$ cat src/rtl/parity_frame_gen.sv
// Streaming even/odd parity generator/checker: accumulates parity over a frame of
// up to MAX_FRAME words and emits one registered result beat per frame.
module parity_frame_gen #(
    parameter  int unsigned DATA_W    = 8,
    parameter  int unsigned MAX_FRAME = 16,
    localparam int unsigned CNT_W     = $clog2(MAX_FRAME + 1)
) (
    input  logic              clk,
    input  logic              rst,
    input  logic [DATA_W-1:0] data_in,
    input  logic              valid_in,
    input  logic              last_in,
    input  logic              odd_in,
    input  logic              check_in,
    input  logic              parity_in,
    output logic              ready_out,
    output logic              valid_out,
    input  logic              ready_in,
    output logic              parity_out,
    output logic [CNT_W-1:0]  frame_len_out,
    output logic              error_out,
    output logic              trunc_out
);

    localparam logic [CNT_W-1:0] MAX_CNT = CNT_W'(MAX_FRAME);

    typedef enum logic {ACCUM, EMIT} state_t;

    state_t           r_state, w_state_nxt;
    logic             r_acc, w_acc_nxt;
    logic [CNT_W-1:0] r_cnt, w_cnt_nxt, w_cnt_inc;
    logic             r_odd, w_odd_nxt, w_odd;
    logic             r_check, w_check_nxt, w_check;
    logic             r_ready, r_valid;
    logic             r_parity, w_parity_nxt;
    logic [CNT_W-1:0] r_len, w_len_nxt;
    logic             r_err, w_err_nxt;
    logic             r_trunc, w_trunc_nxt;
    logic             w_accept, w_first;

    assign w_accept  = r_ready & valid_in;
    assign w_first   = (r_cnt == '0);
    assign w_cnt_inc = r_cnt + CNT_W'(1);
    // Mode bits take effect on the first word itself so single-word frames work.
    assign w_odd     = w_first ? odd_in   : r_odd;
    assign w_check   = w_first ? check_in : r_check;

    always_comb begin
        w_state_nxt  = r_state;
        w_acc_nxt    = r_acc;
        w_cnt_nxt    = r_cnt;
        w_odd_nxt    = r_odd;
        w_check_nxt  = r_check;
        w_parity_nxt = r_parity;
        w_len_nxt    = r_len;
        w_err_nxt    = r_err;
        w_trunc_nxt  = r_trunc;
        case (r_state)
            ACCUM: begin
                if (w_accept) begin
                    w_acc_nxt   = r_acc ^ (^data_in);
                    w_cnt_nxt   = w_cnt_inc;
                    w_odd_nxt   = w_odd;
                    w_check_nxt = w_check;
                    if (last_in || (w_cnt_inc == MAX_CNT)) begin
                        w_state_nxt  = EMIT;
                        w_parity_nxt = w_acc_nxt ^ w_odd;
                        w_len_nxt    = w_cnt_inc;
                        w_err_nxt    = w_check & (parity_in ^ w_parity_nxt);
                        w_trunc_nxt  = ~last_in;
                    end
                end
            end
            EMIT: begin
                if (ready_in) begin
                    w_state_nxt  = ACCUM;
                    w_acc_nxt    = 1'b0;
                    w_cnt_nxt    = '0;
                    w_parity_nxt = 1'b0;
                    w_len_nxt    = '0;
                    w_err_nxt    = 1'b0;
                    w_trunc_nxt  = 1'b0;
                end
            end
            default: w_state_nxt = ACCUM;
        endcase
    end

    always_ff @(posedge clk) begin
        if (rst) begin
            r_state  <= ACCUM;
            r_acc    <= 1'b0;
            r_cnt    <= '0;
            r_odd    <= 1'b0;
            r_check  <= 1'b0;
            r_ready  <= 1'b0;
            r_valid  <= 1'b0;
            r_parity <= 1'b0;
            r_len    <= '0;
            r_err    <= 1'b0;
            r_trunc  <= 1'b0;
        end else begin
            r_state  <= w_state_nxt;
            r_acc    <= w_acc_nxt;
            r_cnt    <= w_cnt_nxt;
            r_odd    <= w_odd_nxt;
            r_check  <= w_check_nxt;
            r_ready  <= (w_state_nxt == ACCUM);
            r_valid  <= (w_state_nxt == EMIT);
            r_parity <= w_parity_nxt;
            r_len    <= w_len_nxt;
            r_err    <= w_err_nxt;
            r_trunc  <= w_trunc_nxt;
        end
    end

    assign ready_out     = r_ready;
    assign valid_out     = r_valid;
    assign parity_out    = r_parity;
    assign frame_len_out = r_len;
    assign error_out     = r_err;
    assign trunc_out     = r_trunc;

endmodule

$ cat config.mk
export PLATFORM = ihp-sg13g2
export DESIGN_NAME = parity_frame_gen
export DESIGN_NICKNAME = d
export VERILOG_FILES = /design/src/rtl/parity_frame_gen.sv
export SDC_FILE = /design/constraint.sdc
export NUM_CORES = 1
export LEC_CHECK = 0
export BUFFER_PORTS_ARGS = -buffer_cell sg13g2_buf_4
export CAP_MARGIN = 10
export CORE_MARGIN = 20
export CORE_UTILIZATION = 40
export CTS_CLUSTER_DIAMETER = 150
export DETAILED_ROUTE_END_ITERATION = 8
export HOLD_SLACK_MARGIN = 0.02
export PLACE_DENSITY_LB_ADDON = 0.12
export RECOVER_POWER = 25
export SLEW_MARGIN = 20
export SYNTH_ARGS = -nofsm -noshare
export SYNTH_HDL_FRONTEND = slang
export SYNTH_SLANG_ARGS = --single-unit
$ cat constraint.sdc
create_clock -name clk -period 2 [get_ports clk]
set_clock_uncertainty 0.1 [all_clocks]
set_input_delay 0.1 -clock clk [delete_from_list [all_inputs] [get_ports clk]]
set_output_delay 0.1 -clock clk [all_outputs]
set_load 0.02 [all_outputs]
==> flow_metrics.tcl, run 1 <==
set metrics [dict create \
    status "completed" \
    p_comb_share_pct 13.5 \
    cts_inserted_buffers 5 \
    insertion_delay_ns 0.18 \
    synth-seq-cells 18 \
    vias 924 \
    grt_first_pass_wirelength_um 6076 \
    crit_arrival_ns 1.51 \
    ios 26 \
    rsz0062_at_grt "no" \
    ys_warn_count 1 \
    p_per_area_nw_per_um2 320.7 \
    synth_top_cell_by_area "dfrbpq_1" \
    fanout_violations 0 \
    finalSetupViolations 0 \
    slew_viol_final 0 \
    wl_per_cell_um 20.76 \
    diodes 0 \
    ys_top_cells_by_count "18 x dfrbpq_1, 14 x a21oi_1, 12 x nor2_1, 10 x xnor2_1" \
    dieArea_um2 12240 \
    drtAntennaViolNets 0 \
    maxCapViolations 0 \
    die_w_um 110.6 \
    grt_pass1_vias 1028 \
    place_area_um2 2429 \
    cp_cell_sequence "buf_1 > nand4_1 > nor2_1 > o21ai_1 > buf_1 > or3_1 > a21oi_1" \
    fillers 266 \
    io_buffers 25 \
    fmax_ghz 0.6456 \
    cts-root-buf "buf_4" \
    slew_headroom_pct 87.79 \
    tightest_slew_ns 0.3061 \
    synthCells 126 \
    clockBufferDepth 2 \
    ys_seq_area_share_pct 44.18 \
    finalNetCount 192 \
    taps 0 \
    drt_pass1_iterations 3 \
    gp_congestion 0.4985 \
    critical_path.max_fanout 8 \
    power.total_mw 0.7948 \
    ys_top_cells_by_area "dfrbpq_1 44%, xnor2_1 7.3%, a21oi_1 6.4%, nor2_1 4.4%, nand3_1 4.1%" \
    p_sw_mw 0.1452 \
    cts_htree_levels 2 \
    track_usage_pct 4.483 \
    drive_gt1_share_pct 15.34 \
    yosys.area.top_type_share_pct 44.18 \
    layout_min_cycle_time_ns 1.549 \
    worstPathRequired_ns 1.96 \
    syn_area_um2 1996 \
    drt_iter0_drc 57 \
    swShare_pct 18.27 \
    antenna_found_initial 0 \
    leakagePower_nw 137.1 \
    finalSetupTns_ns 0 \
    ir_drop_mv 1.871 \
    grt_max_degree 9 \
    slowest_delay_ns 0.26 \
    die_h_um 110.6 \
    synth_ff_type "dfrbpq_1" \
    finalWirelength_um 3654 \
    multi_input_area_um2 961.6 \
    seq_area_um2 881.8 \
    row_count 17 \
    core_area_um2 4503 \
    cp-end-kind "register" \
    viasPerCell 5.250 \
    grt_overflow_total 0 \
    power_frac_seq_pct 63.8 \
    worstSetupPathType "register to register" \
    hold_path.class "primary input to register" \
    pwr-share-clk_pct 22.7 \
    cts_tree "done" \
    path_clk_slew_ns 0.04 \
    period_share_pct 77.45 \
    synth.avg_cell_area_um2 15.84 \
    cts_sinks 18 \
    area_growth_syn_to_layout_pct 24.18 \
    setup.worst_path.start_class "register" \
    synth.most_common_cell "dfrbpq_1" \
    slowest_stage "nand4_1" \
    cpMostUsedCell "buf_1" \
    drc_errors 0 \
    dpl.hpwl_um 2906 \
    internal_power_mw 0.6494 \
    netlist-cell-type-count 28 \
    hold_viol 0 \
    start_util_pct 44.32 \
    final_area_um2 2478 \
]
area by class of cell:
type,instances,area share [%]
inverter,9,1.977
timing repair buffer,32,15.01
clock buffer,5,2.928
sequential,18,35.58
multi-input combinational,92,38.80
tie,18,5.271
clock inverter,2,0.4392
power by group through the flow:
stage / Sequential [mW] / Combinational [mW] / Clock, mW
after detailed placement: 0.513 / 0.108 / 0
after CTS: 0.507 / 0.109 / 0.189
after floorplan: 0.515 / 0.0720 / 0
after global placement: 0.513 / 0.104 / 0
final: 0.507 / 0.107 / 0.180
after global routing: 0.508 / 0.118 / 0.203
kinds of logic after synthesis:
logic type / share of synthesized area, %
simple gates: 26.91
compound gates: 9.816
flops: 44.18
buf+inv: 7.273
xor+xnor: 8.727
mux: 2.727
other cells: 0.3636
worst paths after layout:
path | endpoint | depth (start not counted) | startpoint | slack (ns)
hold / removal | valid_out | 3 | ready_in | 0.05
setup reg to reg | frame_len_out[2] | 7 | r_cnt[0] | 0.45
hold reg to reg | frame_len_out[1] | 2 | frame_len_out[1] | 0.20
setup / recovery | frame_len_out[2] | 7 | r_cnt[0] | 0.45
worst max-delay path, delay by kind of cell, from the launching register on:
| family | cells | cell delay (ns) |
|---|---|---|
| DFF | 1 | 0.21 |
| buffers and inverters | 2 | 0.33 |
| AOI/OAI and AO/OA | 2 | 0.25 |
| and+or+nand+nor | 3 | 0.53 |
per-layer routing:
| layer | vias to the layer above | routed length [µm] | share of wire (%) | track usage (%) |
|---|---|---|---|---|
| Metal5 | - | 0 | 0 | 0 |
| Metal3 | 6 | 1582 | 43 | 7.061 |
| Metal4 | 0 | 13 | 0.36 | 0 |
| Metal1 | 521 | - | - | - |
| Metal2 | 397 | 2058 | 56 | 11.43 |
repair_timing:
| action | in CTS | in global routing |
|---|---|---|
| endpoints found under the setup margin | 0 | 0 |
| resized for setup | 0 | 0 |
| setup buffers | 0 | 0 |
| hold endpoints to repair | 4 | 0 |
| hold buffers | 1 | 0 |
stage by stage:
step / cells / util, % / hold slack, ns / setup WS, ns
after floorplan: 143 / - / 0.05872 / 0.7356
after global placement: 168 / 53.95 / 0.1684 / 0.5631
after detailed placement: 168 / 53.95 / 0.1679 / 0.4808
after CTS: 176 / 56.16 / 0.04999 / 0.4605
after global routing: 176 / 55.04 / 0.04713 / 0.3086
final: 176 / 55.04 / 0.05452 / 0.4511
flip-flops by register name, indices dropped and copies added, names as in the netlist:
| register | flops |
|---|---|
| ready_out | 1 |
| valid_out | 1 |
| r_acc | 1 |
| frame_len_out | 5 |
| r_odd | 1 |
| error_out | 1 |
| trunc_out | 1 |
| parity_out | 1 |
| r_check | 1 |
| r_cnt | 5 |
layout by cell type, fill, tap and decap left out:
master and count:
a21o_1 1, a21oi_1 14, a22oi_1 1, and2_1 6, and3_1 1, buf_1 13, buf_4 23, dfrbpq_1 18
dlygate4sd3_1 1, inv_1 11, mux2_1 3, nand2_1 3, nand2b_1 6, nand3_1 9, nand3b_1 1, nand4_1 4
nor2_1 12, nor2_2 1, nor3_1 5, nor4_1 1, nor4_2 2, o21ai_1 5, or2_1 1, or2_2 1
or3_1 3, tiehi 18, xnor2_1 10, xor2_1 2
No activity file was read; power rests on OpenSTA's default activity.
==> run 2, diff against run 1 <==
clock period = 1.5 ns   (was 2 ns; I/O delays follow)
==> run 2 against run 1 <==
  * Utilization up 0.68 points
  * Wire length shrank 1.2%
  * Critical endpoint is now frame_len_out[0]
  * Critical path type unchanged
  * Critical path depth stayed put
  * Register-to-register slack lost 0.32 ns
  * Power grew 34%
==> flow_metrics.tcl, run 2 (synthesis gave the netlist of run 1 again) <==
set metrics [dict create \
    status "completed" \
    p_sw_mw 0.1959 \
    cts_resized 0 \
    cts_tree "done" \
    timing.final.ws_setup_ns 0.1274 \
    place_area_um2 2453 \
    finalWirelength_um 3610 \
    setup.worst_path.start "r_cnt[2]" \
    grt_pass1_vias 983 \
    row_count 17 \
    finalNonFillerCells 179 \
    antenna_found_initial 0 \
    drt_iter0_drc 40 \
    gp_congestion 0.4970 \
    finalSetupViolations 0 \
    cts-root-buf "buf_4" \
    pre_cts_ws_ns 0.1543 \
    cp-end-kind "register" \
    grt_first_pass_wirelength_um 5817 \
    fmax_ghz 0.7285 \
    insertion_delay_ns 0.19 \
    clockBufferDepth 2 \
    rsz0062_at_grt "no" \
    setup.worst_path.start_class "register" \
    drtAntennaViolNets 0 \
    worstPathRequired_ns 1.46 \
    hold_viol 0 \
    viasPerCell 5.358 \
    cts_htree_levels 2 \
    slew_viol_final 0 \
    p_comb_share_pct 13.3 \
    core_area_um2 4503 \
    most-common-layout-cells "24 x buf_4, 18 x dfrbpq_1, 18 x tiehi" \
    internal_power_mw 0.8663 \
    area_growth_syn_to_layout_pct 25.73 \
    min-delay-start "last_in" \
    final_common_cell "buf_4" \
    critical_path.max_fanout 8 \
    power.total_mw 1.062 \
    period_share_pct 91.51 \
    hold_path.class "primary input to register" \
    grt_max_degree 9 \
    die_h_um 110.6 \
    wl_metal2_um 1924 \
    multi_input_area_um2 961.6 \
    diodes 0 \
    reg2reg_from "r_cnt[2]" \
    crit_arrival_ns 1.33 \
    wl_per_cell_um 20.17 \
    drive_gt1_share_pct 16.20 \
    final_area_um2 2509 \
    maxCapViolations 0 \
    taps 0 \
    die_w_um 110.6 \
    leakagePower_nw 137.8 \
    vias 959 \
    worstSetupPathType "register to register" \
    fanout_violations 0 \
    drc_errors 0 \
    seq_area_um2 881.8 \
    start_util_pct 44.32 \
    dpl.hpwl_um 2922 \
    dieArea_um2 12240 \
    dp.cells 171 \
    routed-wl-metal4_um 57 \
    power_frac_seq_pct 63.6 \
    cts_sinks 18 \
    io_buffers 25 \
    finalSetupTns_ns 0 \
    p_per_area_nw_per_um2 423.4 \
    swShare_pct 18.44 \
    layout_min_cycle_time_ns 1.373 \
    cts_inserted_buffers 5 \
    track_usage_pct 4.332 \
    finalNetCount 195 \
    pwr-share-clk_pct 23.1 \
    tightest_slew_ns 0.3193 \
    slew_headroom_pct 87.27 \
    ir_drop_mv 1.631 \
    ios 26 \
    routed.top_layer "Metal4" \
    path_clk_slew_ns 0.04 \
    grt_overflow_total 0 \
    drt_pass1_iterations 4 \
    fillers 254 \
    wl_metal3_um 1628 \
]
==> run 2: power by group through the flow <==
stage | clock network (mW) | logic [mW] | registers (mW)
2_1_floorplan | 0 | 0.0960 | 0.687
3_3_place_gp | 0 | 0.140 | 0.684
3_5_place_dp | 0 | 0.142 | 0.684
4_1_cts | 0.255 | 0.144 | 0.676
5_1_grt | 0.273 | 0.155 | 0.677
6_report | 0.245 | 0.141 | 0.676
==> run 2: worst paths after layout <==
| path | depth (start not counted) | endpoint | slack, ns |
|---|---|---|---|
| worst min register to register | 2 | frame_len_out[2] | 0.20 |
| worst max register to register | 7 | frame_len_out[0] | 0.13 |
| worst max-delay path | 7 | frame_len_out[0] | 0.13 |
| worst min-delay path | 3 | trunc_out | 0.03 |
==> run 2: final cells by class <==
type | instances | area share, %
tie cells | 18 | 5.206
clock buffers | 5 | 2.892
clock inverters | 2 | 0.4338
flip-flops and latches | 18 | 35.14
inverters | 9 | 1.952
multi-input cells | 92 | 38.32
repair buffers | 35 | 16.05
==> run 2: metrics by stage <==
step / hold WS [ns] / utilization [%]
floorplan: 0.03372 / -
global placement: 0.1956 / 54.47
detailed placement: 0.1965 / 54.47
CTS: 0.02802 / 56.69
global route: 0.03551 / 55.72
finish: 0.03367 / 55.72
==> run 2: repair_timing <==
| item | in CTS | in global routing |
|---|---|---|
| setup buffers | 0 | 0 |
| hold endpoints to repair | 1 | 0 |
| hold buffers | 1 | 0 |
==> run 2: layer usage <==
layer / vias to the layer above / global-route usage (%)
Metal5: - / 0
Metal4: 0 / 0
Metal3: 11 / 6.885
Metal2: 419 / 10.96
Metal1: 529 / -
==> run 2: worst max-delay path: stages, from the launching register on <==
cell	delay, ns
dfrbpq_1	0.22
nand4_1	0.07
nor2_1	0.04
o21ai_1	0.27
buf_2	0.20
buf_1	0.15
nand3_1	0.11
a21oi_1	0.09
==> run 3, diff against run 2 <==
ABC_AREA = 1   (was not set)
==> run 3 against run 2 <==
  * Sequential share of layout area grew 2.2 points
  * Non-clock buffer count shrank 3
  * Critical path depth is 2 higher
  * Worst setup slack got worse by 0.014 ns
  * Global-route usage up 0.32 points
  * Die area shrank 6.4%
  * Worst hold slack worse by 0.0064 ns
  * Critical path type unchanged
  * Largest cell class is now flip-flops and latches
  * Largest power group unchanged
==> flow_metrics.tcl, run 3 <==
set metrics [dict create \
    track_usage_pct 4.649 \
    grt_max_degree 9 \
    worstSetupPathType "register to register" \
    slowest_stage "o21ai_1" \
    drive_gt1_share_pct 17.58 \
    synthCells 127 \
    grt_first_pass_wirelength_um 5529 \
    maxCapViolations 0 \
    vias 930 \
    cts-root-buf "buf_2" \
    synth_ff_type "dfrbpq_1" \
    leakagePower_nw 125.9 \
    cp-end-kind "register" \
    slew_viol_final 0 \
    syn_area_um2 1798 \
    finalWirelength_um 3472 \
    cts_htree_levels 2 \
    finalSetupTns_ns 0 \
    ys_warn_count 1 \
    dpl.hpwl_um 2818 \
    slowest_delay_ns 0.25 \
    cp_cell_sequence "nor2_2 > nand4_1 > o21ai_1 > inv_1 > nand3_1 > nand3_1 > nand2_1 > nand2_2 > a21oi_2" \
    status "completed" \
    fmax_ghz 0.7212 \
    row_count 17 \
    io_buffers 25 \
    drtAntennaViolNets 0 \
    power.total_mw 1.041 \
    grt_pass1_vias 929 \
    critical_path.max_fanout 5 \
    antenna_found_initial 0 \
    synth-seq-cells 18 \
    cpMostUsedCell "nand3_1" \
    drc_errors 0 \
    fanout_violations 0 \
    setup.worst_path.start_class "register" \
    tightest_slew_ns 0.2518 \
    rsz0062_at_grt "no" \
    gp_congestion 0.4786 \
    path_clk_slew_ns 0.06 \
    clockBufferDepth 2 \
    cts_sinks 18 \
    finalNetCount 198 \
    taps 0 \
    core_area_um2 4287 \
    drt_iter0_drc 25 \
    routed-wl-metal4_um 57 \
    die_w_um 107.0 \
    synth_top_cell_by_area "dfrbpq_1" \
    period_share_pct 92.43 \
    start_util_pct 41.94 \
    diodes 0 \
    cts_inserted_buffers 5 \
    die_h_um 107.0 \
    layout_min_cycle_time_ns 1.386 \
    holdWs_ns 0.02729 \
    ys_seq_area_share_pct 49.04 \
    ios 26 \
    grt_overflow_total 0 \
    dieArea_um2 11460 \
    path_buf_inv 1 \
    ys_top_cells_by_area "dfrbpq_1 49%, nand2_1 8.5%, a21oi_1 7.6%, o21ai_1 6.6%, inv_1 5.8%" \
    wl_per_cell_um 19.08 \
    hold_viol 0 \
    slew_headroom_pct 89.96 \
    drt_pass1_iterations 4 \
    netlist-cell-type-count 20 \
    synth.most_common_cell "nand2_1" \
    ir_drop_mv 3.121 \
    wl_metal2_um 1954 \
    crit_arrival_ns 1.36 \
    most-common-layout-cells "21 x inv_1, 21 x nand2_1, 19 x buf_4" \
    wl_metal3_um 1460 \
    hold_path.class "primary input to register" \
    cts_tree "done" \
    worstPathRequired_ns 1.47 \
    area_growth_syn_to_layout_pct 31.18 \
    p_per_area_nw_per_um2 441.3 \
    viasPerCell 5.110 \
    yosys.area.top_type_share_pct 49.04 \
    finalSetupViolations 0 \
    crit_family "simple AND/OR/NAND/NOR gates" \
    synth.avg_cell_area_um2 14.16 \
    ys_top_cells_by_count "21 x nand2_1, 19 x inv_1, 18 x dfrbpq_1, 15 x a21oi_1, 13 x o21ai_1" \
    insertion_delay_ns 0.20 \
]
[run 3: changes by cell type after synthesis, sizes merged, moves of 5 or more]
cell   previous run  this run
buf               6         1
o21ai             5        13
nand2             3        22
and2              6         1
xnor2            10         4
inv               9        21
[run 3: worst paths after layout]
path / start / to / slack, ns / cells past startpoint
max: r_cnt[0] / error_out / 0.11 / 9
min: ready_in / ready_out / 0.03 / 3
max reg2reg: r_cnt[0] / error_out / 0.11 / 9
min reg2reg: frame_len_out[1] / frame_len_out[1] / 0.20 / 2
[run 3: metrics by stage]
stage / cell area (µm²) / utilization, % / setup slack (ns) / std cells
final: 2359 / 55.01 / 0.1135 / 182
after global routing: 2359 / 55.01 / 0.007922 / 182
after CTS: 2388 / 55.69 / 0.07052 / 180
after detailed placement: 2299 / 53.62 / 0.08279 / 171
after global placement: 2299 / 53.62 / 0.1515 / 171
after floorplan: 1921 / - / 0.3272 / 144
[run 3: kinds of logic after synthesis]
| kind of cell | synth area share (%) |
|---|---|
| and+or+nand+nor | 22.40 |
| other | 0.4036 |
| buffers and inverters | 6.963 |
| AOI/OAI and AO/OA | 16.35 |
| xor gates and xnor gates | 4.844 |
| DFF | 49.04 |
[run 3: power by group]
part / total [mW] / switching, mW / internal, mW
registers: 0.692 / 0.0127 / 0.679
clock network: 0.177 / 0.107 / 0.0702
logic: 0.172 / 0.0960 / 0.0756
total: 1.04 / 0.216 / 0.825
[run 3: cell type report]
type / count / area [µm²]
clock buffers: 5 / 45.36
tie cells: 18 / 130.6
inverters: 21 / 117.9
clock inverters: 2 / 10.89
flip-flops and latches: 18 / 881.8
fillers: 272 / 1929
multi-input cells: 86 / 783.8
repair buffers: 32 / 388.3
[run 3: what timing repair did]
item	CTS	global route
endpoints found under the hold margin	4	0
setup buffers	0	2
gates resized for setup	0	0
endpoints found under the setup margin	0	1
hold buffers	2	0
[run 3: per-layer routing]
| metal | vias to the layer above | part of all wire, % | global-route usage (%) |
|---|---|---|---|
| Metal3 | 12 | 42 | 6.826 |
| Metal4 | 0 | 1.6 | 0 |
| Metal1 | 513 | - | - |
| Metal5 | - | 0 | 0 |
| Metal2 | 405 | 56 | 12.52 |
[run 3: worst register-to-register path, delay by kind of cell, from the launching register on]
kind / cells / stage delay, ns
buffers and inverters: 1 / 0.09
DFF: 1 / 0.23
and+or+nand+nor: 6 / 0.56
AOI/OAI and AO/OA: 2 / 0.31
